The PDK used here is IHP SG13G2 with a modified .lib file: the timing, capacitance and power values were changed, while the .lef, .gds and wire RC files are unchanged. All results below are for the modified .lib, and differ from what the original PDK gives.

File: config.mk
export PLATFORM = ihp-sg13g2
export DESIGN_NAME = sram_stream_reader
export DESIGN_NICKNAME = d
export VERILOG_FILES = /design/src/rtl/sram_stream_reader.sv
export SDC_FILE = /design/constraint.sdc
export NUM_CORES = 1
export LEC_CHECK = 0
export ABC_CLOCK_PERIOD_IN_PS = 1950
export BUFFER_PORTS_ARGS = -buffer_cell sg13g2_buf_2
export CORE_ASPECT_RATIO = 1.5
export CORE_MARGIN = 24
export CORE_UTILIZATION = 45
export CTS_BUF_LIST = sg13g2_buf_4 sg13g2_buf_8 sg13g2_buf_16
export DETAILED_ROUTE_END_ITERATION = 7
export LIB_FILES = /design/modified/sg13g2_stdcell_typ_1p20V_25C.lib
export PLACE_DENSITY = 0.72
export SLEW_MARGIN = 20
export SYNTH_ARGS = -nofsm -noshare
export SYNTH_HDL_FRONTEND = slang
export SYNTH_SLANG_ARGS = --single-unit
File: constraint.sdc
create_clock -name clk -period 1.95 [get_ports clk]
set_input_delay 0 -clock clk [delete_from_list [all_inputs] [get_ports clk]]
set_output_delay 0 -clock clk [all_outputs]
set_load 0.02 [all_outputs]
File: src/rtl/sram_stream_reader.sv
// Burst read initiator for the banked 1RW SRAM wrapper; streams returned words
// over valid/ready through a 2-entry skid FIFO covering the one-cycle read latency.
`timescale 1ns/1ps
module sram_stream_reader #(
  parameter int DATA_WIDTH = 128,
  parameter int ADDR_BITS  = 9,
  parameter int DEPTH      = 384
) (
  input  logic                  clk,
  input  logic                  rst_n,
  input  logic                  start,
  input  logic [ADDR_BITS-1:0]  base_addr,
  input  logic [ADDR_BITS:0]    count,
  output logic                  busy,
  output logic                  done,
  output logic                  sram_csb,
  output logic                  sram_web,
  output logic [ADDR_BITS-1:0]  sram_addr,
  output logic [DATA_WIDTH-1:0] sram_din,
  input  logic [DATA_WIDTH-1:0] sram_dout,
  output logic                  out_valid,
  input  logic                  out_ready,
  output logic [DATA_WIDTH-1:0] out_data
);

  typedef enum logic [1:0] {
    ST_IDLE  = 2'd0,
    ST_RUN   = 2'd1,
    ST_DRAIN = 2'd2
  } state_t;

  localparam logic [ADDR_BITS-1:0] LAST_ADDR = ADDR_BITS'(DEPTH - 1);

  state_t                state_r;
  state_t                state_s;
  logic [ADDR_BITS-1:0]  addr_r;
  logic [ADDR_BITS:0]    remaining_r;
  logic                  inflight_r;
  logic [DATA_WIDTH-1:0] fifo_r [2];
  logic                  wr_ptr_r;
  logic                  rd_ptr_r;
  logic [1:0]            occ_r;
  logic                  done_r;

  logic                  pop_s;
  logic                  issue_s;
  logic                  last_issue_s;
  logic                  drain_exit_s;
  logic                  done_s;
  logic [2:0]            level_s;
  logic [2:0]            limit_s;

  assign pop_s        = (occ_r != 2'd0) && out_ready;
  // Entries already held plus the word landing next edge must leave room for this read.
  assign level_s      = {1'b0, occ_r} + {2'b00, inflight_r};
  assign limit_s      = 3'd2 + {2'b00, pop_s};
  assign last_issue_s = issue_s && (remaining_r == (ADDR_BITS+1)'(1));
  assign drain_exit_s = !inflight_r && ((occ_r == 2'd0) || ((occ_r == 2'd1) && pop_s));

  // State register
  always_ff @(posedge clk or negedge rst_n) begin
    if (!rst_n) begin
      state_r <= ST_IDLE;
    end else begin
      state_r <= state_s;
    end
  end

  // Next-state logic
  always_comb begin
    state_s = state_r;
    case (state_r)
      ST_IDLE: begin
        if (start && (count != '0)) state_s = ST_RUN;
        else                        state_s = ST_IDLE;
      end
      ST_RUN: begin
        if (last_issue_s) state_s = ST_DRAIN;
        else              state_s = ST_RUN;
      end
      ST_DRAIN: begin
        if (drain_exit_s) state_s = ST_IDLE;
        else              state_s = ST_DRAIN;
      end
      default: state_s = ST_IDLE;
    endcase
  end

  // Output decode: read issue and done request
  always_comb begin
    issue_s = 1'b0;
    done_s  = 1'b0;
    case (state_r)
      ST_IDLE: begin
        issue_s = 1'b0;
        done_s  = start && (count == '0);
      end
      ST_RUN: begin
        issue_s = (remaining_r != '0) && (level_s < limit_s);
        done_s  = 1'b0;
      end
      ST_DRAIN: begin
        issue_s = 1'b0;
        done_s  = drain_exit_s;
      end
      default: begin
        issue_s = 1'b0;
        done_s  = 1'b0;
      end
    endcase
  end

  // Done pulse register
  always_ff @(posedge clk or negedge rst_n) begin
    if (!rst_n) begin
      done_r <= 1'b0;
    end else begin
      done_r <= done_s;
    end
  end

  // Burst address / remaining counter and read-in-flight flag
  always_ff @(posedge clk or negedge rst_n) begin
    if (!rst_n) begin
      addr_r      <= {ADDR_BITS{1'b0}};
      remaining_r <= {(ADDR_BITS+1){1'b0}};
      inflight_r  <= 1'b0;
    end else begin
      inflight_r <= issue_s;
      if ((state_r == ST_IDLE) && start) begin
        addr_r      <= base_addr;
        remaining_r <= count;
      end else if (issue_s) begin
        addr_r      <= (addr_r == LAST_ADDR) ? {ADDR_BITS{1'b0}} : addr_r + ADDR_BITS'(1);
        remaining_r <= remaining_r - (ADDR_BITS+1)'(1);
      end else begin
        addr_r      <= addr_r;
        remaining_r <= remaining_r;
      end
    end
  end

  // Skid FIFO: capture returning read data, pop on handshake
  always_ff @(posedge clk or negedge rst_n) begin
    if (!rst_n) begin
      fifo_r[0] <= {DATA_WIDTH{1'b0}};
      fifo_r[1] <= {DATA_WIDTH{1'b0}};
      wr_ptr_r  <= 1'b0;
      rd_ptr_r  <= 1'b0;
      occ_r     <= 2'd0;
    end else begin
      if (inflight_r) begin
        fifo_r[wr_ptr_r] <= sram_dout;
        wr_ptr_r         <= ~wr_ptr_r;
      end else begin
        wr_ptr_r <= wr_ptr_r;
      end
      if (pop_s) begin
        rd_ptr_r <= ~rd_ptr_r;
      end else begin
        rd_ptr_r <= rd_ptr_r;
      end
      case ({inflight_r, pop_s})
        2'b10:   occ_r <= occ_r + 2'd1;
        2'b01:   occ_r <= occ_r - 2'd1;
        default: occ_r <= occ_r;
      endcase
    end
  end

  assign busy      = (state_r != ST_IDLE);
  assign done      = done_r;
  assign sram_csb  = ~issue_s;
  assign sram_web  = 1'b1;
  assign sram_addr = issue_s ? addr_r : {ADDR_BITS{1'b0}};
  assign sram_din  = {DATA_WIDTH{1'b0}};
  assign out_valid = (occ_r != 2'd0);
  assign out_data  = fifo_r[rd_ptr_r];

endmodule
File: ihp-sg13g2_excerpts/config.mk
# Some lines of ihp-sg13g2/config.mk
# A value set with ?= is a default, which the design's own settings replace.
export DONT_USE_CELLS += \
sg13g2_lgcp_1 \
sg13g2_sighold \
sg13g2_slgcp_1 \
sg13g2_dfrbp_2
export IO_PLACER_V ?= Metal2
export IO_PLACER_H ?= Metal3
export MIN_ROUTING_LAYER    ?= Metal2
export MAX_ROUTING_LAYER    ?= Metal5
File: ihp-sg13g2_excerpts/tech.lef
# Some lines of ihp-sg13g2/lef/sg13g2_tech.lef
LAYER Metal1
  TYPE ROUTING ;
  DIRECTION HORIZONTAL ;
  PITCH 0.42 ;
  WIDTH 0.16 ;
END Metal1
LAYER Metal2
  TYPE ROUTING ;
  DIRECTION VERTICAL ;
  PITCH 0.48 ;
  WIDTH 0.20 ;
END Metal2
LAYER Metal3
  TYPE ROUTING ;
  DIRECTION HORIZONTAL ;
  PITCH 0.42 ;
  WIDTH 0.20 ;
END Metal3
LAYER Metal4
  TYPE ROUTING ;
  DIRECTION VERTICAL ;
  PITCH 0.48 ;
  WIDTH 0.20 ;
END Metal4
LAYER Metal5
  TYPE ROUTING ;
  DIRECTION HORIZONTAL ;
  PITCH 0.42 ;
  WIDTH 0.20 ;
END Metal5
# Some lines of ihp-sg13g2/lef/sg13g2_stdcell.lef
SITE CoreSite
  CLASS CORE ;
  SIZE 0.48 BY 3.78 ;
END CoreSite
File: ihp-sg13g2_excerpts/setRC.tcl
# Some lines of ihp-sg13g2/setRC.tcl
# kohm/um and pF/um, for estimates until the routed wires are extracted.
set_layer_rc -layer Metal2 -resistance 2.53519E-03 -capacitance 1.69121E-04
set_layer_rc -layer Metal3 -resistance 1.54329E-03 -capacitance 1.82832E-04
set_layer_rc -layer Metal4 -resistance 6.31424E-04 -capacitance 1.66454E-04
set_layer_rc -layer Metal5 -resistance 6.84051E-04 -capacitance 8.57431E-05
set_wire_rc -signal -resistance 2.07259E-03 -capacitance 1.73072E-04
set_wire_rc -clock -resistance 2.48603E-03 -capacitance 1.44812E-04
File: ihp-sg13g2_excerpts/modified/cells.lib
/* modified .lib: these are not the original PDK's values */
/* An excerpt, not the whole library; the values are the modified ones that the flow read. It holds,
   for a selection of cell families, the type with the most instances after synthesis of the first
   run. Some cells of the worst setup path after synthesis of the first run are included. Some of
   that path's arcs have their delay table, with only the index points near the path's slews and
   loads. Of an arc's conditions, only those that set its delay on the path are kept. The other
   tables are samples, cut to their first index points. Other cells, attributes and tables are
   omitted. */
/* /design/modified/sg13g2_stdcell_typ_1p20V_25C.lib (modified) */
library (sg13g2_stdcell_typ_1p20V_25C) {
  delay_model : table_lookup;
  capacitive_load_unit (1,pf);
  leakage_power_unit : "1pW";
  time_unit : "1ns";
  voltage_unit : "1V";
  nom_voltage : 1.2;
  power_lut_template (POWER_7x7ds1) {
    variable_1 : input_transition_time;
    variable_2 : total_output_net_capacitance;
  }
  lu_table_template (TIMING_DELAY_7x7ds1) {
    variable_1 : input_net_transition;
    variable_2 : total_output_net_capacitance;
  }
  power_lut_template (passive_POWER_7x1ds1) {
    variable_1 : input_transition_time;
  }
  cell (sg13g2_a21oi_1) {
    area : 9.072;
    cell_leakage_power : 117.911;
    pin (Y) {
      direction : "output";
      function : "!((A1*A2)+B1)";
    }
    pin (A1) {
      direction : "input";
      capacitance : 0.00210974;
      rise_capacitance : 0.00209014;
      fall_capacitance : 0.00212934;
    }
    pin (A2) {
      direction : "input";
      capacitance : 0.00213464;
      rise_capacitance : 0.00216707;
      fall_capacitance : 0.00210221;
    }
    pin (B1) {
      direction : "input";
      capacitance : 0.0020148;
      rise_capacitance : 0.00206416;
      fall_capacitance : 0.00196545;
    }
  }
  cell (sg13g2_a221oi_1) {
    area : 14.5152;
    pin (Y) {
      direction : "output";
      function : "!((A1*A2)+(B1*B2)+C1)";
      timing () {
        related_pin : "A2";
        timing_sense : negative_unate;
        timing_type : combinational;
        when : "(A1 * B1 * !B2 * !C1)";
        cell_rise (TIMING_DELAY_7x7ds1) {
          index_1 ("0.0186, 0.0966");
          index_2 ("0.001, 0.0234, 0.039");
          values ( \
            "0.1376, 0.369204, 0.52839", \
            "0.17271, 0.405771, 0.565198" \
          );
        }
      }
    }
    pin (A1) {
      direction : "input";
      capacitance : 0.00207658;
      rise_capacitance : 0.00205887;
      fall_capacitance : 0.00209429;
    }
    pin (A2) {
      direction : "input";
      capacitance : 0.00210173;
      rise_capacitance : 0.00213553;
      fall_capacitance : 0.00206793;
    }
    pin (B1) {
      direction : "input";
      capacitance : 0.00204717;
      rise_capacitance : 0.00204135;
      fall_capacitance : 0.00205299;
    }
    pin (B2) {
      direction : "input";
      capacitance : 0.00211441;
      rise_capacitance : 0.00215967;
      fall_capacitance : 0.00206916;
    }
    pin (C1) {
      direction : "input";
      capacitance : 0.00199913;
      rise_capacitance : 0.00205336;
      fall_capacitance : 0.0019449;
    }
  }
  cell (sg13g2_and2_1) {
    area : 9.072;
    cell_leakage_power : 103.208;
    pin (X) {
      direction : "output";
      function : "(A*B)";
      timing () {
        related_pin : "A";
        timing_sense : positive_unate;
        timing_type : combinational;
        cell_rise (TIMING_DELAY_7x7ds1) {
          index_1 ("0.0186, 0.0966");
          index_2 ("0.001, 0.0234");
          values ( \
            "0.0722643, 0.147239", \
            "0.107351, 0.183387" \
          );
        }
      }
    }
    pin (A) {
      direction : "input";
      capacitance : 0.00241543;
      rise_capacitance : 0.00241715;
      fall_capacitance : 0.0024137;
    }
    pin (B) {
      direction : "input";
      capacitance : 0.00240931;
      rise_capacitance : 0.00246002;
      fall_capacitance : 0.0023586;
    }
  }
  cell (sg13g2_buf_1) {
    area : 7.2576;
    cell_leakage_power : 97.079;
    pin (X) {
      direction : "output";
      function : "A";
      internal_power () {
        related_pin : "A";
        rise_power (POWER_7x7ds1) {
          index_1 ("0.0186, 0.0966");
          index_2 ("0.001, 0.0234, 0.039");
          values ( \
            "0.00571442, 0.00612442, 0.00611389", \
            "0.00544305, 0.00577911, 0.00585591" \
          );
        }
      }
    }
    pin (A) {
      direction : "input";
      capacitance : 0.00187861;
      rise_capacitance : 0.00190297;
      fall_capacitance : 0.00185426;
    }
  }
  cell (sg13g2_buf_16) {
    area : 45.36;
    pin (X) {
      direction : "output";
      function : "A";
      timing () {
        related_pin : "A";
        timing_sense : positive_unate;
        timing_type : combinational;
        cell_rise (TIMING_DELAY_7x7ds1) {
          index_1 ("0.0186, 0.0966, 0.174");
          index_2 ("0.001, 0.3744");
          values ( \
            "0.0733202, 0.170224", \
            "0.122629, 0.221097", \
            "0.154614, 0.255722" \
          );
        }
      }
    }
    pin (A) {
      direction : "input";
      capacitance : 0.0141514;
      rise_capacitance : 0.0143887;
      fall_capacitance : 0.0139141;
    }
  }
  cell (sg13g2_dfrbpq_1) {
    area : 48.9888;
    cell_leakage_power : 347.151;
    pin (Q) {
      direction : "output";
      function : "IQ";
      timing () {
        related_pin : "CLK";
        timing_sense : non_unate;
        timing_type : rising_edge;
        cell_fall (TIMING_DELAY_7x7ds1) {
          index_1 ("0.0186, 0.0966");
          index_2 ("0.001, 0.0234");
          values ( \
            "0.212913, 0.288583", \
            "0.264814, 0.340657" \
          );
        }
      }
    }
    pin (CLK) {
      direction : "input";
      capacitance : 0.00182799;
      rise_capacitance : 0.00195977;
      fall_capacitance : 0.00167424;
      internal_power () {
        rise_power (passive_POWER_7x1ds1) {
          index_1 ("0.0186, 0.0966, 0.174");
          values ( \
            "0.012041, 0.0116199, 0.0116487" \
          );
        }
      }
    }
    pin (D) {
      direction : "input";
      capacitance : 0.000936949;
      rise_capacitance : 0.00093029;
      fall_capacitance : 0.000943615;
    }
    pin (RESET_B) {
      direction : "input";
      capacitance : 0.0033572;
      rise_capacitance : 0.00336375;
      fall_capacitance : 0.00335173;
    }
    ff (IQ,IQN) {
      clear : "RESET_B'";
      clocked_on : "CLK";
      next_state : "D";
    }
  }
  cell (sg13g2_inv_1) {
    area : 5.4432;
    cell_leakage_power : 55.4428;
    pin (Y) {
      direction : "output";
      function : "!(A)";
      timing () {
        related_pin : "A";
        timing_sense : negative_unate;
        timing_type : combinational;
        cell_rise (TIMING_DELAY_7x7ds1) {
          index_1 ("0.0186, 0.0966, 0.174");
          index_2 ("0.001, 0.0234");
          values ( \
            "0.027968, 0.11546", \
            "0.0541734, 0.173235", \
            "0.0672646, 0.219001" \
          );
        }
      }
    }
    pin (A) {
      direction : "input";
      capacitance : 0.00215059;
      rise_capacitance : 0.0021894;
      fall_capacitance : 0.00211178;
    }
  }
  cell (sg13g2_mux2_1) {
    area : 18.144;
    cell_leakage_power : 261.119;
    pin (X) {
      direction : "output";
      function : "(!S*A0)+(S*A1)";
      timing () {
        related_pin : "A0";
        timing_sense : positive_unate;
        timing_type : combinational;
        cell_rise (TIMING_DELAY_7x7ds1) {
          index_1 ("0.0186, 0.0966");
          index_2 ("0.001, 0.0234, 0.039");
          values ( \
            "0.0793178, 0.150218, 0.194784", \
            "0.114972, 0.186207, 0.23087" \
          );
        }
      }
      internal_power () {
        related_pin : "S";
        rise_power (POWER_7x7ds1) {
          index_1 ("0.0186, 0.0966, 0.174");
          index_2 ("0.001, 0.0234, 0.039");
          values ( \
            "0.00962138, 0.0100248, 0.010054", \
            "0.00952456, 0.00990753, 0.00996944", \
            "0.00949148, 0.00979941, 0.00986471" \
          );
        }
      }
    }
    pin (A0) {
      direction : "input";
      capacitance : 0.00180736;
      rise_capacitance : 0.00183496;
      fall_capacitance : 0.00177975;
    }
    pin (A1) {
      direction : "input";
      capacitance : 0.001875;
      rise_capacitance : 0.00190249;
      fall_capacitance : 0.00184751;
    }
    pin (S) {
      direction : "input";
      capacitance : 0.0032827;
      rise_capacitance : 0.00331278;
      fall_capacitance : 0.00325262;
    }
  }
  cell (sg13g2_nand2_1) {
    area : 7.2576;
    cell_leakage_power : 107.244;
    pin (Y) {
      direction : "output";
      function : "!(A*B)";
    }
    pin (A) {
      direction : "input";
      capacitance : 0.00274163;
      rise_capacitance : 0.00278126;
      fall_capacitance : 0.00270201;
    }
    pin (B) {
      direction : "input";
      capacitance : 0.00282921;
      rise_capacitance : 0.00294123;
      fall_capacitance : 0.00271719;
    }
  }
  cell (sg13g2_nand2b_1) {
    area : 9.072;
    pin (Y) {
      direction : "output";
      function : "!(!A_N*B)";
      timing () {
        related_pin : "A_N";
        timing_sense : positive_unate;
        timing_type : combinational;
        cell_fall (TIMING_DELAY_7x7ds1) {
          index_1 ("0.0186, 0.0966");
          index_2 ("0.001, 0.0234, 0.039");
          values ( \
            "0.0826984, 0.209466, 0.29405", \
            "0.125213, 0.252763, 0.33755" \
          );
        }
      }
    }
    pin (A_N) {
      direction : "input";
      capacitance : 0.00213007;
      rise_capacitance : 0.00215849;
      fall_capacitance : 0.00210165;
    }
    pin (B) {
      direction : "input";
      capacitance : 0.0028741;
      rise_capacitance : 0.00298652;
      fall_capacitance : 0.00276169;
    }
  }
  cell (sg13g2_nor2_1) {
    area : 7.2576;
    cell_leakage_power : 75.4604;
    pin (Y) {
      direction : "output";
      function : "!(A+B)";
      timing () {
        related_pin : "A";
        timing_sense : negative_unate;
        timing_type : combinational;
        cell_rise (TIMING_DELAY_7x7ds1) {
          index_1 ("0.0186, 0.0966, 0.174");
          index_2 ("0.001, 0.0234, 0.039");
          values ( \
            "0.0448843, 0.185021, 0.281085", \
            "0.0702033, 0.218323, 0.314709", \
            "0.0839608, 0.24738, 0.344996" \
          );
        }
      }
    }
    pin (A) {
      direction : "input";
      capacitance : 0.00228051;
      rise_capacitance : 0.00225914;
      fall_capacitance : 0.00230189;
    }
    pin (B) {
      direction : "input";
      capacitance : 0.00218929;
      rise_capacitance : 0.00224458;
      fall_capacitance : 0.00213401;
    }
  }
  cell (sg13g2_o21ai_1) {
    area : 9.072;
    cell_leakage_power : 132.972;
    pin (Y) {
      direction : "output";
      function : "!((A1+A2)*B1)";
      timing () {
        related_pin : "A1";
        timing_sense : negative_unate;
        timing_type : combinational;
        cell_rise (TIMING_DELAY_7x7ds1) {
          index_1 ("0.0186, 0.0966, 0.174");
          index_2 ("0.001, 0.0234, 0.039");
          values ( \
            "0.0949149, 0.31755, 0.469997", \
            "0.135395, 0.363565, 0.516414", \
            "0.161715, 0.402946, 0.556355" \
          );
        }
      }
    }
    pin (A1) {
      direction : "input";
      capacitance : 0.00236009;
      rise_capacitance : 0.00242493;
      fall_capacitance : 0.00229524;
    }
    pin (A2) {
      direction : "input";
      capacitance : 0.00233842;
      rise_capacitance : 0.00246928;
      fall_capacitance : 0.00220756;
    }
    pin (B1) {
      direction : "input";
      capacitance : 0.00224674;
      rise_capacitance : 0.00230973;
      fall_capacitance : 0.00218375;
    }
  }
  cell (sg13g2_or2_1) {
    area : 9.072;
    cell_leakage_power : 109.15;
    pin (X) {
      direction : "output";
      function : "(A+B)";
      timing () {
        related_pin : "A";
        timing_sense : positive_unate;
        timing_type : combinational;
        cell_rise (TIMING_DELAY_7x7ds1) {
          index_1 ("0.0186, 0.0966");
          index_2 ("0.001, 0.0234");
          values ( \
            "0.055803, 0.121118", \
            "0.0925951, 0.158428" \
          );
        }
      }
    }
    pin (A) {
      direction : "input";
      capacitance : 0.00219719;
      rise_capacitance : 0.00218878;
      fall_capacitance : 0.00220559;
    }
    pin (B) {
      direction : "input";
      capacitance : 0.00204444;
      rise_capacitance : 0.00209057;
      fall_capacitance : 0.00199829;
    }
  }
  cell (sg13g2_tiehi) {
    area : 7.2576;
    cell_leakage_power : 76.0666;
    pin (L_HI) {
      direction : "output";
      function : "1";
    }
  }
  cell (sg13g2_xnor2_1) {
    area : 14.5152;
    cell_leakage_power : 231.773;
    pin (Y) {
      direction : "output";
      function : "!(A^B)";
      timing () {
        related_pin : "A";
        timing_sense : non_unate;
        timing_type : combinational;
        cell_rise (TIMING_DELAY_7x7ds1) {
          index_1 ("0.0186, 0.0966, 0.174");
          index_2 ("0.001, 0.0234, 0.039");
          values ( \
            "0.0625555, 0.214377, 0.317799", \
            "0.0942285, 0.25137, 0.355211", \
            "0.113904, 0.283322, 0.388059" \
          );
        }
      }
    }
    pin (A) {
      direction : "input";
      capacitance : 0.00365416;
      rise_capacitance : 0.00367574;
      fall_capacitance : 0.00363259;
    }
    pin (B) {
      direction : "input";
      capacitance : 0.0033074;
      rise_capacitance : 0.00332125;
      fall_capacitance : 0.00329356;
    }
  }
}
Results with the modified .lib:
Cells and area after synthesis of the first run, for the excerpt's cell types.
Cells by type: mux2_1 (number 385, area 6985.4 µm²); dfrbpq_1 (number 283, area 13863.8 µm²); buf_1 (number 183, area 1328.1 µm²); nand2_1 (number 19, area 137.9 µm²); nor2_1 (number 16, area 116.1 µm²); o21ai_1 (number 13, area 117.9 µm²); and2_1 (number 11, area 99.8 µm²); inv_1 (number 11, area 59.9 µm²); a21oi_1 (number 8, area 72.6 µm²); xnor2_1 (number 5, area 72.6 µm²); nand2b_1 (number 5, area 45.4 µm²); or2_1 (number 4, area 36.3 µm²); a221oi_1 (number 3, area 43.5 µm²); buf_16 (number 2, area 90.7 µm²); tiehi (number 1, area 7.3 µm²); types not in the excerpt (16) (number 84, area 941.4 µm²); total (number 1033, area 24018.8 µm²).

Worst setup path after synthesis of the first run, arc by arc. OpenSTA, ideal clock, no wires.

Kind: reg-to-reg. Launch clock arrival: 0.0000 ns.

Arc by arc: dfrbpq_1 (timing arc CLK to Q, transitions rise to fall, slew at the input 0.0000 ns, fanout 1, load 0.0139 pF, cell delay 0.2441 ns, arrival at the output 0.2441 ns); buf_16 (timing arc A to X, transitions fall to fall, slew at the input 0.0711 ns, fanout 8, load 0.0204 pF, cell delay 0.1199 ns, arrival at the output 0.3640 ns); nand2b_1 (timing arc A_N to Y, transitions fall to fall, slew at the input 0.0283 ns, fanout 1, load 0.0019 pF, cell delay 0.0933 ns, arrival at the output 0.4574 ns); a21o_1 (timing arc A2 to X, transitions fall to fall, slew at the input 0.0368 ns, fanout 1, load 0.0029 pF, cell delay 0.1316 ns, arrival at the output 0.5889 ns); buf_4 (timing arc A to X, transitions fall to fall, slew at the input 0.0322 ns, fanout 5, load 0.0106 pF, cell delay 0.0990 ns, arrival at the output 0.6880 ns); a221oi_1 (timing arc A2 to Y, transitions fall to rise, slew at the input 0.0312 ns, fanout 1, load 0.0072 pF, cell delay 0.2077 ns, arrival at the output 0.8957 ns); buf_8 (timing arc A to X, transitions rise to rise, slew at the input 0.1860 ns, fanout 6, load 0.0325 pF, cell delay 0.1755 ns, arrival at the output 1.0712 ns); buf_16 (timing arc A to X, transitions rise to rise, slew at the input 0.0486 ns, fanout 10, load 0.0265 pF, cell delay 0.0990 ns, arrival at the output 1.1701 ns); nand3b_1 (timing arc B to Y, transitions rise to fall, slew at the input 0.0288 ns, fanout 1, load 0.0021 pF, cell delay 0.0874 ns, arrival at the output 1.2575 ns); a221oi_1 (timing arc A1 to Y, transitions fall to rise, slew at the input 0.0670 ns, fanout 1, load 0.0009 pF, cell delay 0.1436 ns, arrival at the output 1.4010 ns).

Arrival: 1.4010 ns. Data required time: 1.7563 ns. Setup slack: 0.3552 ns.

Results with the modified .lib:
==> run_results.csv, run 1 <==
group,metric,value,unit
drt,vias_per_cell,5.79,
critical_path,startpoint_type,"flop",
critical_path,critPathMaxStageDelay,0.29,ns
floorplan,die_x,237,um
logic_synthesis,synth_top_area_share,57.7,%
placed_design,port_buffers,291,
sta,hold_viol,0,
layout,multi_input_area,8530,sq um
logic_synthesis,synth-simple-area-share,4.50,%
sta,drv_fanout,0,
sta,timing.hold.ws,0.206,ns
job,maxCapViolCount,0,
logic_synthesis,yosysTopAreaCell,"dfrbpq_1",
logic_synthesis,yosysMostFrequentCell,"mux2_1",
layout,nFillCells,2380,
clock_tree,insertion_delay,0.34,ns
floorplan,tapCellCount,0,
drt,wl_metal4,972,um
sta,worst_pin_slew,0.391,ns
drt,dr_wl_metal3,24.8,mm
global_routing,grt_pass1_wl,79.6,mm
layout,area_growth,32.1,%
sta,setup_violations,0,
critical_path,cp_num_buf_inv,4,
critical_path,cp_top_family,"buffers and inverters",
drt,drt-initial-drc-count,398,
clock_tree,cts_buffers,45,
drt,post_drt_wl_per_cell,34.4,um
logic_synthesis,synth_comb_area_leader,"multiplexers",
sta,finalSetupTns,0,ns
floorplan,rows,74,
logic_synthesis,syn_inst,1033,
sta,rsz0062_at_grt,"no",
logic_synthesis,synthTopCellsByCount,"385 x mux2_1, 283 x dfrbpq_1, 183 x buf_1",
sta,final_max_slew_viol_count,0,
drt,ant_nets,0,
global_routing,grt_pass1_vias,10286,
drt,route.vias.total,9213,
sta,max_freq,563,MHz
pwr,leakagePower,1910,nW
logic_synthesis,yosysUniqueCellTypes,31,
critical_path,slowest_stage,"dfrbpq_2",
global_routing,overflow,0,
drt,first_pass_iters,4,
pwr,peakVddDrop,7.58,mV
placed_design,dp.cells,1392,
drt,drt-total-wl,54.8,mm
clock_tree,root_buffer,"buf_16",
layout,final_util,60.3,%
clock_tree,cts.sinks,283,
sta,skew,0.00737,ns
sta,slew_headroom,84.4,%
sta,finalCritPeriodShare,91.1,%
status,status,"finished clean",
logic_synthesis,ys_ff_latch,283,
global_routing,grt_max_degree,9,
layout,n_antenna_cell,0,
clock_tree,h-tree-depth,3,
critical_path,crit_type,"flop to primary output",
clock_tree,clk_pin_slew,0.03,ns
critical_path,cp.arrival,1.78,ns
logic_synthesis,ys.flop_type,"dfrbpq_1",
layout,final_nets,1740,
drt,wl_metal2,29.1,mm
clock_tree,cts_max_path_buffers,3,
logic_synthesis,yosysWarnings,1,
logic_synthesis,muxShareOfSynthArea,29.1,%
drt,drc_errors,0,
global_routing,antenna_found_initial,0,
layout,instances_no_fill,1592,
placed_design,place.gp.congestion,0.613,
layout,final_layout_size_suffix_gt1_share,22.9,%
pwr,powerDensity,910,nW/um^2
floorplan,die_area,78300,sq um
clock_tree,cts_tree,"done",
logic_synthesis,syn-cell-area,24000,sq um
logic_synthesis,ys_top_cells_by_area,"dfrbpq_1 58%, mux2_1 29%, buf_1 5.5%, nand3b_1 0.74%, nand2_1 0.57%",
global_routing,track_usage,9.00,%
logic_synthesis,synth_compound_area_share,1.51,%
sta,post-route-min-period,1.78,ns
pwr,p_total,28.9,mW
floorplan,coreArea,52600,sq um
logic_synthesis,avgSynthCellArea,23.3,sq um
floorplan,die_h,331,um
critical_path,cp_max_fo,8,
critical_path,end_kind,"primary output",
critical_path,crit_path_frequent_cell,"buf_2",
drt,maxUsedRoutingLayer,"Metal4",
layout,seq_area,13900,sq um
floorplan,io_pins,421,
critical_path,required,1.95,ns
hold_path,hp-class,"input pin to asynchronous set/reset pin",
placed_design,hpwlAfterDp,42.0,mm
logic_synthesis,ys_seq_area_share,57.7,%
logic_synthesis,synth-xor-area-share,0.363,%
critical_path,worstPathCellList,"nand2b_1 -> a21o_1 -> a221oi_1 -> buf_2 -> buf_2 -> inv_2 -> nor2_1 -> buf_2",
floorplan,initial_core_util,45.6,%
==> stage by stage <==
stage | setup slack (ns) | area (sq um)
floorplan | 0.355 | 24900
global placement | 0.194 | 27000
detailed placement | 0.117 | 27000
CTS | 0.0396 | 31700
global route | 0.00259 | 31700
finish | 0.174 | 31700
==> logic make-up (layout without fill, tap and decap cells) <==
logic type      Yosys count  count (layout)
xor+xnor                  6               6
mux                     385             385
compound gates           35              35
other cells               2             129
flops                   283             283
simple gates            115             115
buf+inv                 207             639
==> path summary, 6_finish.rpt <==
kind                            slack (ns)                 endpoint  cells past startpoint                  from
worst min register to register        0.38     wr_ptr_r$_DFFE_PN0P_                      1  wr_ptr_r$_DFFE_PN0P_
worst min-delay path                  0.21  fifo_r[130]$_DFFE_PN0P_                      2                 rst_n
min in group clk                      0.37  fifo_r[250]$_DFFE_PN0P_                      3        sram_dout[122]
worst max-delay path                  0.17             sram_addr[6]                      8  inflight_r$_DFF_PN0_
max in group asynchronous             1.01  fifo_r[172]$_DFFE_PN0P_                      4                 rst_n
worst max register to register        0.29  fifo_r[176]$_DFFE_PN0P_                      4  inflight_r$_DFF_PN0_
==> where the power goes <==
group          internal [mW]  switching (mW)
Clock                   3.64            1.40
Sequential              12.9           0.821
Combinational           5.74            4.35
Total                   22.3            6.57
==> worst reg2reg max path: stages, from the launching register on <==
cell and delay [ns]:
dfrbpq_2 0.30, nor2b_1 0.38, buf_1 0.29, buf_1 0.29, mux2_1 0.23
==> timing repair <==
action / CTS / global route
setup buffers: 2 / 0
hold buffers: 149 / 0
pin swaps: 0 / 1
resized for setup: 1 / 4
endpoints found under the setup margin: 5 / 24
endpoints found under the hold margin: 279 / 0
==> metal layers <==
metal | track usage (%) | up-vias
Metal1 | - | 4723
Metal2 | 22.3 | 4347
Metal3 | 14.4 | 143
Metal4 | 0.123 | 0
Metal5 | 0 | -
==> cell usage in the layout (no fill, tap or decap), drive strengths merged, types with 2 or more instances in the layout <==
| cell type | n |
|---|---|
| nor2b | 5 |
| mux2 | 385 |
| a21oi | 8 |
| nor2 | 16 |
| nand2b | 5 |
| or2 | 4 |
| and2 | 11 |
| tielo | 128 |
| nand2 | 19 |
| or3 | 2 |
| nand3 | 13 |
| dfrbpq | 283 |
| nor3 | 9 |
| a221oi | 3 |
| a22oi | 6 |
| nand4 | 6 |
| nor4 | 6 |
| nand3b | 14 |
| buf | 478 |
| or4 | 2 |
| inv | 12 |
| o21ai | 13 |
| and3 | 3 |
| a21o | 5 |
| xnor2 | 5 |
| dlygate4sd3 | 149 |
==> cell type report <==
class | count | area share, %
tie cells | 129 | 2.95
multi-input cells | 541 | 26.9
inverters | 11 | 0.194
repair buffers | 578 | 19.3
clock inverters | 1 | 0.0343
flip-flops and latches | 283 | 43.7
clock buffers | 49 | 7.00
==> registers in the layout, summed over array words and instances (netlist names) <==
register	cells
fifo_r	256
remaining_r	10
addr_r	9
occ_r	2
state_r	2
done	1
inflight_r	1
rd_ptr_r	1
wr_ptr_r	1
Power figures use the tool's default switching activity.
==> run 2, diff against run 1 <==
Settings changed: ABC_CLOCK_PERIOD_IN_PS 1950 to 2200, CORE_MARGIN 24 to not set.
Clock period 1.95 ns to 2.2 ns, I/O delays scaled along.
Results with the modified .lib:
==> run 2 against run 1 <==
  * Clock power down 11%
  * Critical path depth stayed put
  * Final cell count unchanged
  * Largest cell class unchanged
  * Largest power group unchanged
  * Register-to-register slack better by 0.08 ns
==> run_results.csv, run 2 (same netlist as run 1, synthesis figures left out) <==
group,metric,value,unit
status,status,"finished clean",
layout,top_regs,"fifo_r x256, remaining_r x10, addr_r x9",
pwr,switching_share,22.5,%
sta,finalCritPeriodShare,90.2,%
global_routing,grt_pass1_wl,79.0,mm
critical_path,startpoint_type,"flop",
floorplan,rows,74,
floorplan,die_x,224,um
clock_tree,insertion_delay,0.34,ns
critical_path,startpoint,"inflight_r$_DFF_PN0_",
floorplan,tapCellCount,0,
clock_tree,postCtsSetupBuffers,0,
critical_path,crit_path_frequent_cell,"buf_2",
drt,drc_errors,0,
clock_tree,cts_max_path_buffers,3,
global_routing,overflow,0,
floorplan,die_area,71100,sq um
critical_path,worstPathCellList,"nand2b_1 -> a21o_1 -> a221oi_1 -> buf_2 -> buf_2 -> buf_1 -> and2_1 -> buf_2",
critical_path,slowest_stage,"dfrbpq_1",
pwr,pwr-share-clk,17.6,%
drt,drt-initial-drc-count,377,
sta,final_max_slew_viol_count,0,
clock_tree,cts_buffers,45,
placed_design,place.gp.congestion,0.618,
drt,ant_nets,0,
drt,post_drt_wl_per_cell,32.7,um
critical_path,cp.arrival,1.98,ns
layout,layout_commonest_cell,"mux2_1",
global_routing,grt_pass1_vias,10483,
global_routing,antenna_found_initial,0,
layout,top_register,"fifo_r",
critical_path,crit_type,"flop to primary output",
layout,final_cell_mix,"385 x mux2_1, 304 x buf_2, 282 x dfrbpq_1",
critical_path,end_kind,"primary output",
sta,hold_viol,0,
sta,worst_pin_slew,0.459,ns
sta,slew_headroom,81.7,%
clock_tree,root_buffer,"buf_16",
clock_tree,h-tree-depth,3,
global_routing,track_usage,9.52,%
drt,vias_per_cell,5.81,
critical_path,reg2reg_from,"inflight_r$_DFF_PN0_",
drt,first_pass_iters,4,
critical_path,cp_max_fo,8,
floorplan,die_h,318,um
critical_path,required,2.20,ns
layout,final_util,60.2,%
layout,area_growth,32.0,%
critical_path,cp_top_family,"buffers and inverters",
layout,largest_reg_flops,256,
clock_tree,cts.sinks,283,
placed_design,dp.cells,1393,
sta,rsz0062_at_grt,"no",
sta,max_freq,504,MHz
sta,post-route-min-period,1.98,ns
drt,route.vias.total,9244,
layout,nFillCells,2422,
sta,skew,0.00539,ns
sta,setup_violations,0,
critical_path,cp_num_buf_inv,4,
sta,timing.hold.ws,0.0351,ns
pwr,comb_power_share,34.6,%
placed_design,port_buffers,291,
pwr,power.switching,5.74,mW
layout,n_antenna_cell,0,
hold_path,hp-class,"input pin to asynchronous set/reset pin",
floorplan,io_pins,421,
critical_path,critPathMaxStageDelay,0.31,ns
pwr,powerDensity,804,nW/um^2
global_routing,grt_max_degree,9,
floorplan,initial_core_util,45.6,%
job,maxCapViolCount,0,
placed_design,hpwlAfterDp,39.0,mm
sta,drv_fanout,0,
sta,finalSetupTns,0,ns
clock_tree,cts_tree,"done",
layout,final_nets,1740,
floorplan,coreArea,52600,sq um
layout,instances_no_fill,1592,
layout,final_layout_size_suffix_gt1_share,22.3,%
drt,drt-total-wl,52.1,mm
pwr,leakagePower,1910,nW
pwr,peakVddDrop,10.9,mV
clock_tree,clk_pin_slew,0.03,ns
pwr,internal_power,19.8,mW
pwr,seq_power_share,47.8,%
==> run 2: repair_timing <==
item | in CTS | in global routing
setup endpoints to repair | 0 | 9
endpoints found under the hold margin | 278 | 0
resized for setup | 0 | 3
hold buffers | 149 | 0
==> run 2: path summary, 6_finish.rpt <==
kind	endpoint	slack, ns	cells after the start
setup / recovery	sram_addr[3]	0.22	8
hold / removal	fifo_r[67]$_DFFE_PN0P_	0.04	1
setup reg to reg	fifo_r[139]$_DFFE_PN0P_	0.37	4
hold reg to reg	wr_ptr_r$_DFFE_PN0P_	0.38	1
max in group asynchronous	fifo_r[182]$_DFFE_PN0P_	1.25	4
min in group clk	fifo_r[249]$_DFFE_PN0P_	0.37	3
==> run 2: through the flow <==
| step | instance area, sq um | setup slack [ns] | total power, mW |
|---|---|---|---|
| 2_1_floorplan | 24900 | 0.605 | 18.1 |
| 3_3_place_gp | 27000 | 0.359 | 20.8 |
| 3_5_place_dp | 27000 | 0.280 | 20.9 |
| 4_1_cts | 31700 | 0.0853 | 25.6 |
| 5_1_grt | 31700 | 0.0420 | 26.6 |
| 6_report | 31700 | 0.215 | 25.5 |
==> run 2: per-layer routing <==
layer / global-route usage [%] / vias up / wire (um)
Metal5: 0 / - / 0
Metal4: 0.171 / 0 / 1110
Metal3: 14.9 / 122 / 23400
Metal2: 23.9 / 4403 / 27600
Metal1: - / 4719 / -
==> run 2: area by class of cell <==
| class | instances | area [sq um] | share of cell area [%] |
|---|---|---|---|
| Tie cell | 129 | 936 | 2.95 |
| Timing Repair Buffer | 578 | 6100 | 19.2 |
| Clock buffer | 49 | 2220 | 7.01 |
| Multi-Input combinational cell | 541 | 8520 | 26.9 |
| Clock inverter | 1 | 10.9 | 0.0343 |
| Inverter | 11 | 59.9 | 0.189 |
| Sequential cell | 283 | 13900 | 43.7 |
==> run 2: power by group through the flow <==
stage	Combinational [mW]	Sequential [mW]	Clock, mW
global placement	8.56	12.2	0
global route	9.48	12.4	4.71
CTS	8.84	12.2	4.53
floorplan	6.23	11.9	0
finish	8.82	12.2	4.49
detailed placement	8.61	12.3	0
==> run 3, diff against run 2 <==
Settings changed: CORE_MARGIN set to 30, MAX_ROUTING_LAYER set to Metal4.
Results with the modified .lib:
==> run 3 against run 2 <==
  * Sequential share of layout area shrank 0.093 points
  * Global-route usage grew 2.6 points
  * Power grew 0.88%
  * Clock-buffer cell count is the same
  * Clock skew grew 0.0015 ns
  * Register-to-register slack lost 0.13 ns
  * Combinational power grew 2.6%
  * Sequential cell count is the same
  * Clock power is essentially flat
  * Worst hold slack gained 0.34 ns
  * Via count shrank 0.15%
  * Critical path type unchanged
  * Largest power group unchanged
==> run_results.csv, run 3 (same netlist as run 1, synthesis figures left out) <==
group,metric,value,unit
clock_tree,clk_pin_slew,0.03,ns
clock_tree,h-tree-depth,3,
floorplan,die_area,85300,sq um
global_routing,antenna_found_initial,0,
global_routing,overflow,0,
clock_tree,cts_max_path_buffers,3,
floorplan,tapCellCount,0,
placed_design,hpwlAfterDp,44.6,mm
layout,largest_reg_flops,256,
clock_tree,cts_tree,"done",
hold_path,hp-class,"input pin to flop",
layout,top_register,"fifo_r",
sta,hold_viol,0,
floorplan,die_h,343,um
sta,skew,0.00689,ns
sta,post-route-min-period,2.03,ns
sta,setup_violations,0,
layout,final_layout_size_suffix_gt1_share,22.9,%
sta,drv_fanout,0,
sta,slew_headroom,82.6,%
global_routing,grt_max_degree,9,
pwr,leakagePower,1910,nW
sta,worst_pin_slew,0.436,ns
global_routing,track_usage,12.1,%
layout,top_regs,"fifo_r x256, remaining_r x10, addr_r x9",
placed_design,port_buffers,291,
clock_tree,root_buffer,"buf_16",
placed_design,place.gp.congestion,0.795,
sta,finalCritPeriodShare,92.3,%
drt,post_drt_wl_per_cell,36.1,um
job,maxCapViolCount,0,
layout,layout_commonest_cell,"mux2_1",
layout,area_growth,32.3,%
critical_path,required,2.20,ns
critical_path,end_kind,"primary output",
drt,drc_errors,0,
global_routing,grt_pass1_wl,83.9,mm
pwr,peakVddDrop,11.7,mV
floorplan,rows,74,
drt,vias_per_cell,5.78,
drt,ant_nets,0,
global_routing,grt_pass1_vias,10570,
status,status,"finished clean",
floorplan,io_pins,421,
layout,final_nets,1745,
critical_path,crit_type,"flop to primary output",
critical_path,cp.arrival,2.03,ns
drt,first_pass_iters,4,
clock_tree,cts.sinks,283,
clock_tree,insertion_delay,0.35,ns
floorplan,die_x,249,um
drt,drt-initial-drc-count,465,
clock_tree,cts_buffers,45,
drt,route.vias.total,9230,
layout,final_util,60.4,%
floorplan,coreArea,52600,sq um
floorplan,initial_core_util,45.6,%
sta,final_max_slew_viol_count,0,
pwr,powerDensity,810,nW/um^2
sta,max_freq,493,MHz
critical_path,cp_max_fo,8,
drt,drt-total-wl,57.7,mm
layout,final_cell_mix,"385 x mux2_1, 314 x buf_2, 283 x dfrbpq_1",
layout,n_antenna_cell,0,
sta,timing.hold.ws,0.373,ns
critical_path,startpoint_type,"flop",
## run 3: cell count changes in the layout (fill, tap and decap cells not counted), sizes merged
cell and change:
buf +4, dlygate4sd3 +1
## run 3: layout make-up
type	instances	area [sq um]
clock buffers	49	2220
clock inverters	1	10.9
fillers	2403	20900
inverters	11	61.7
multi-input cells	541	8520
flip-flops and latches	283	13900
tie cells	129	936
repair buffers	583	6160
## run 3: path summary, 6_finish.rpt
kind	end	depth (start not counted)	start	slack (ns)
min in group asynchronous	done$_DFF_PN0_	2	rst_n	0.50
min reg2reg	wr_ptr_r$_DFFE_PN0P_	1	wr_ptr_r$_DFFE_PN0P_	0.38
max in group asynchronous	fifo_r[22]$_DFFE_PN0P_	6	rst_n	0.73
max	sram_addr[4]	9	inflight_r$_DFF_PN0_	0.17
min	fifo_r[156]$_DFFE_PN0P_	3	sram_dout[28]	0.37
max reg2reg	addr_r[7]$_DFFE_PN0P_	9	inflight_r$_DFF_PN0_	0.24
## run 3: routing by layer
| layer | GRT usage, % | routed length (um) |
|---|---|---|
| Metal5 | - | 0 |
| Metal4 | 0.0457 | 553 |
| Metal3 | 14.2 | 26600 |
| Metal2 | 21.5 | 30600 |
## run 3: critical path, stage by stage (launching register included)
cell	delay (ns)
dfrbpq_1	0.31
nand2b_1	0.14
a21o_1	0.18
a221oi_1	0.18
buf_2	0.17
buf_2	0.15
buf_1	0.17
inv_2	0.12
nor2_1	0.10
buf_2	0.17
## run 3: repair_timing
| item | 4_1_cts | 5_1_grt |
|---|---|---|
| resized for setup | 0 | 2 |
| setup endpoints to repair | 5 | 5 |
| pin swaps | 1 | 1 |
| setup buffers | 2 | 1 |
| hold endpoints to repair | 279 | 1 |
| gates cloned | 0 | 0 |
| hold buffers | 149 | 1 |
## run 3: power breakdown
part | total (mW) | switching (mW) | internal [mW]
registers | 12.2 | 0.720 | 11.5
clock network | 4.49 | 1.27 | 3.23
logic | 9.05 | 3.95 | 5.10
## run 3: stage by stage
| step | setup WS (ns) | setup TNS, ns | std cells | total power, mW | instance area, sq um |
|---|---|---|---|---|---|
| 2_1_floorplan | 0.605 | 0 | 1160 | 18.1 | 24900 |
| 3_3_place_gp | 0.266 | 0 | 1394 | 21.0 | 27100 |
| 3_5_place_dp | 0.247 | 0 | 1394 | 21.1 | 27100 |
| 4_1_cts | 0.111 | 0 | 1595 | 25.8 | 31700 |
| 5_1_grt | -0.0101 | -0.0101 | 1597 | 26.8 | 31800 |
| 6_report | 0.170 | 0 | 1597 | 25.7 | 31800 |
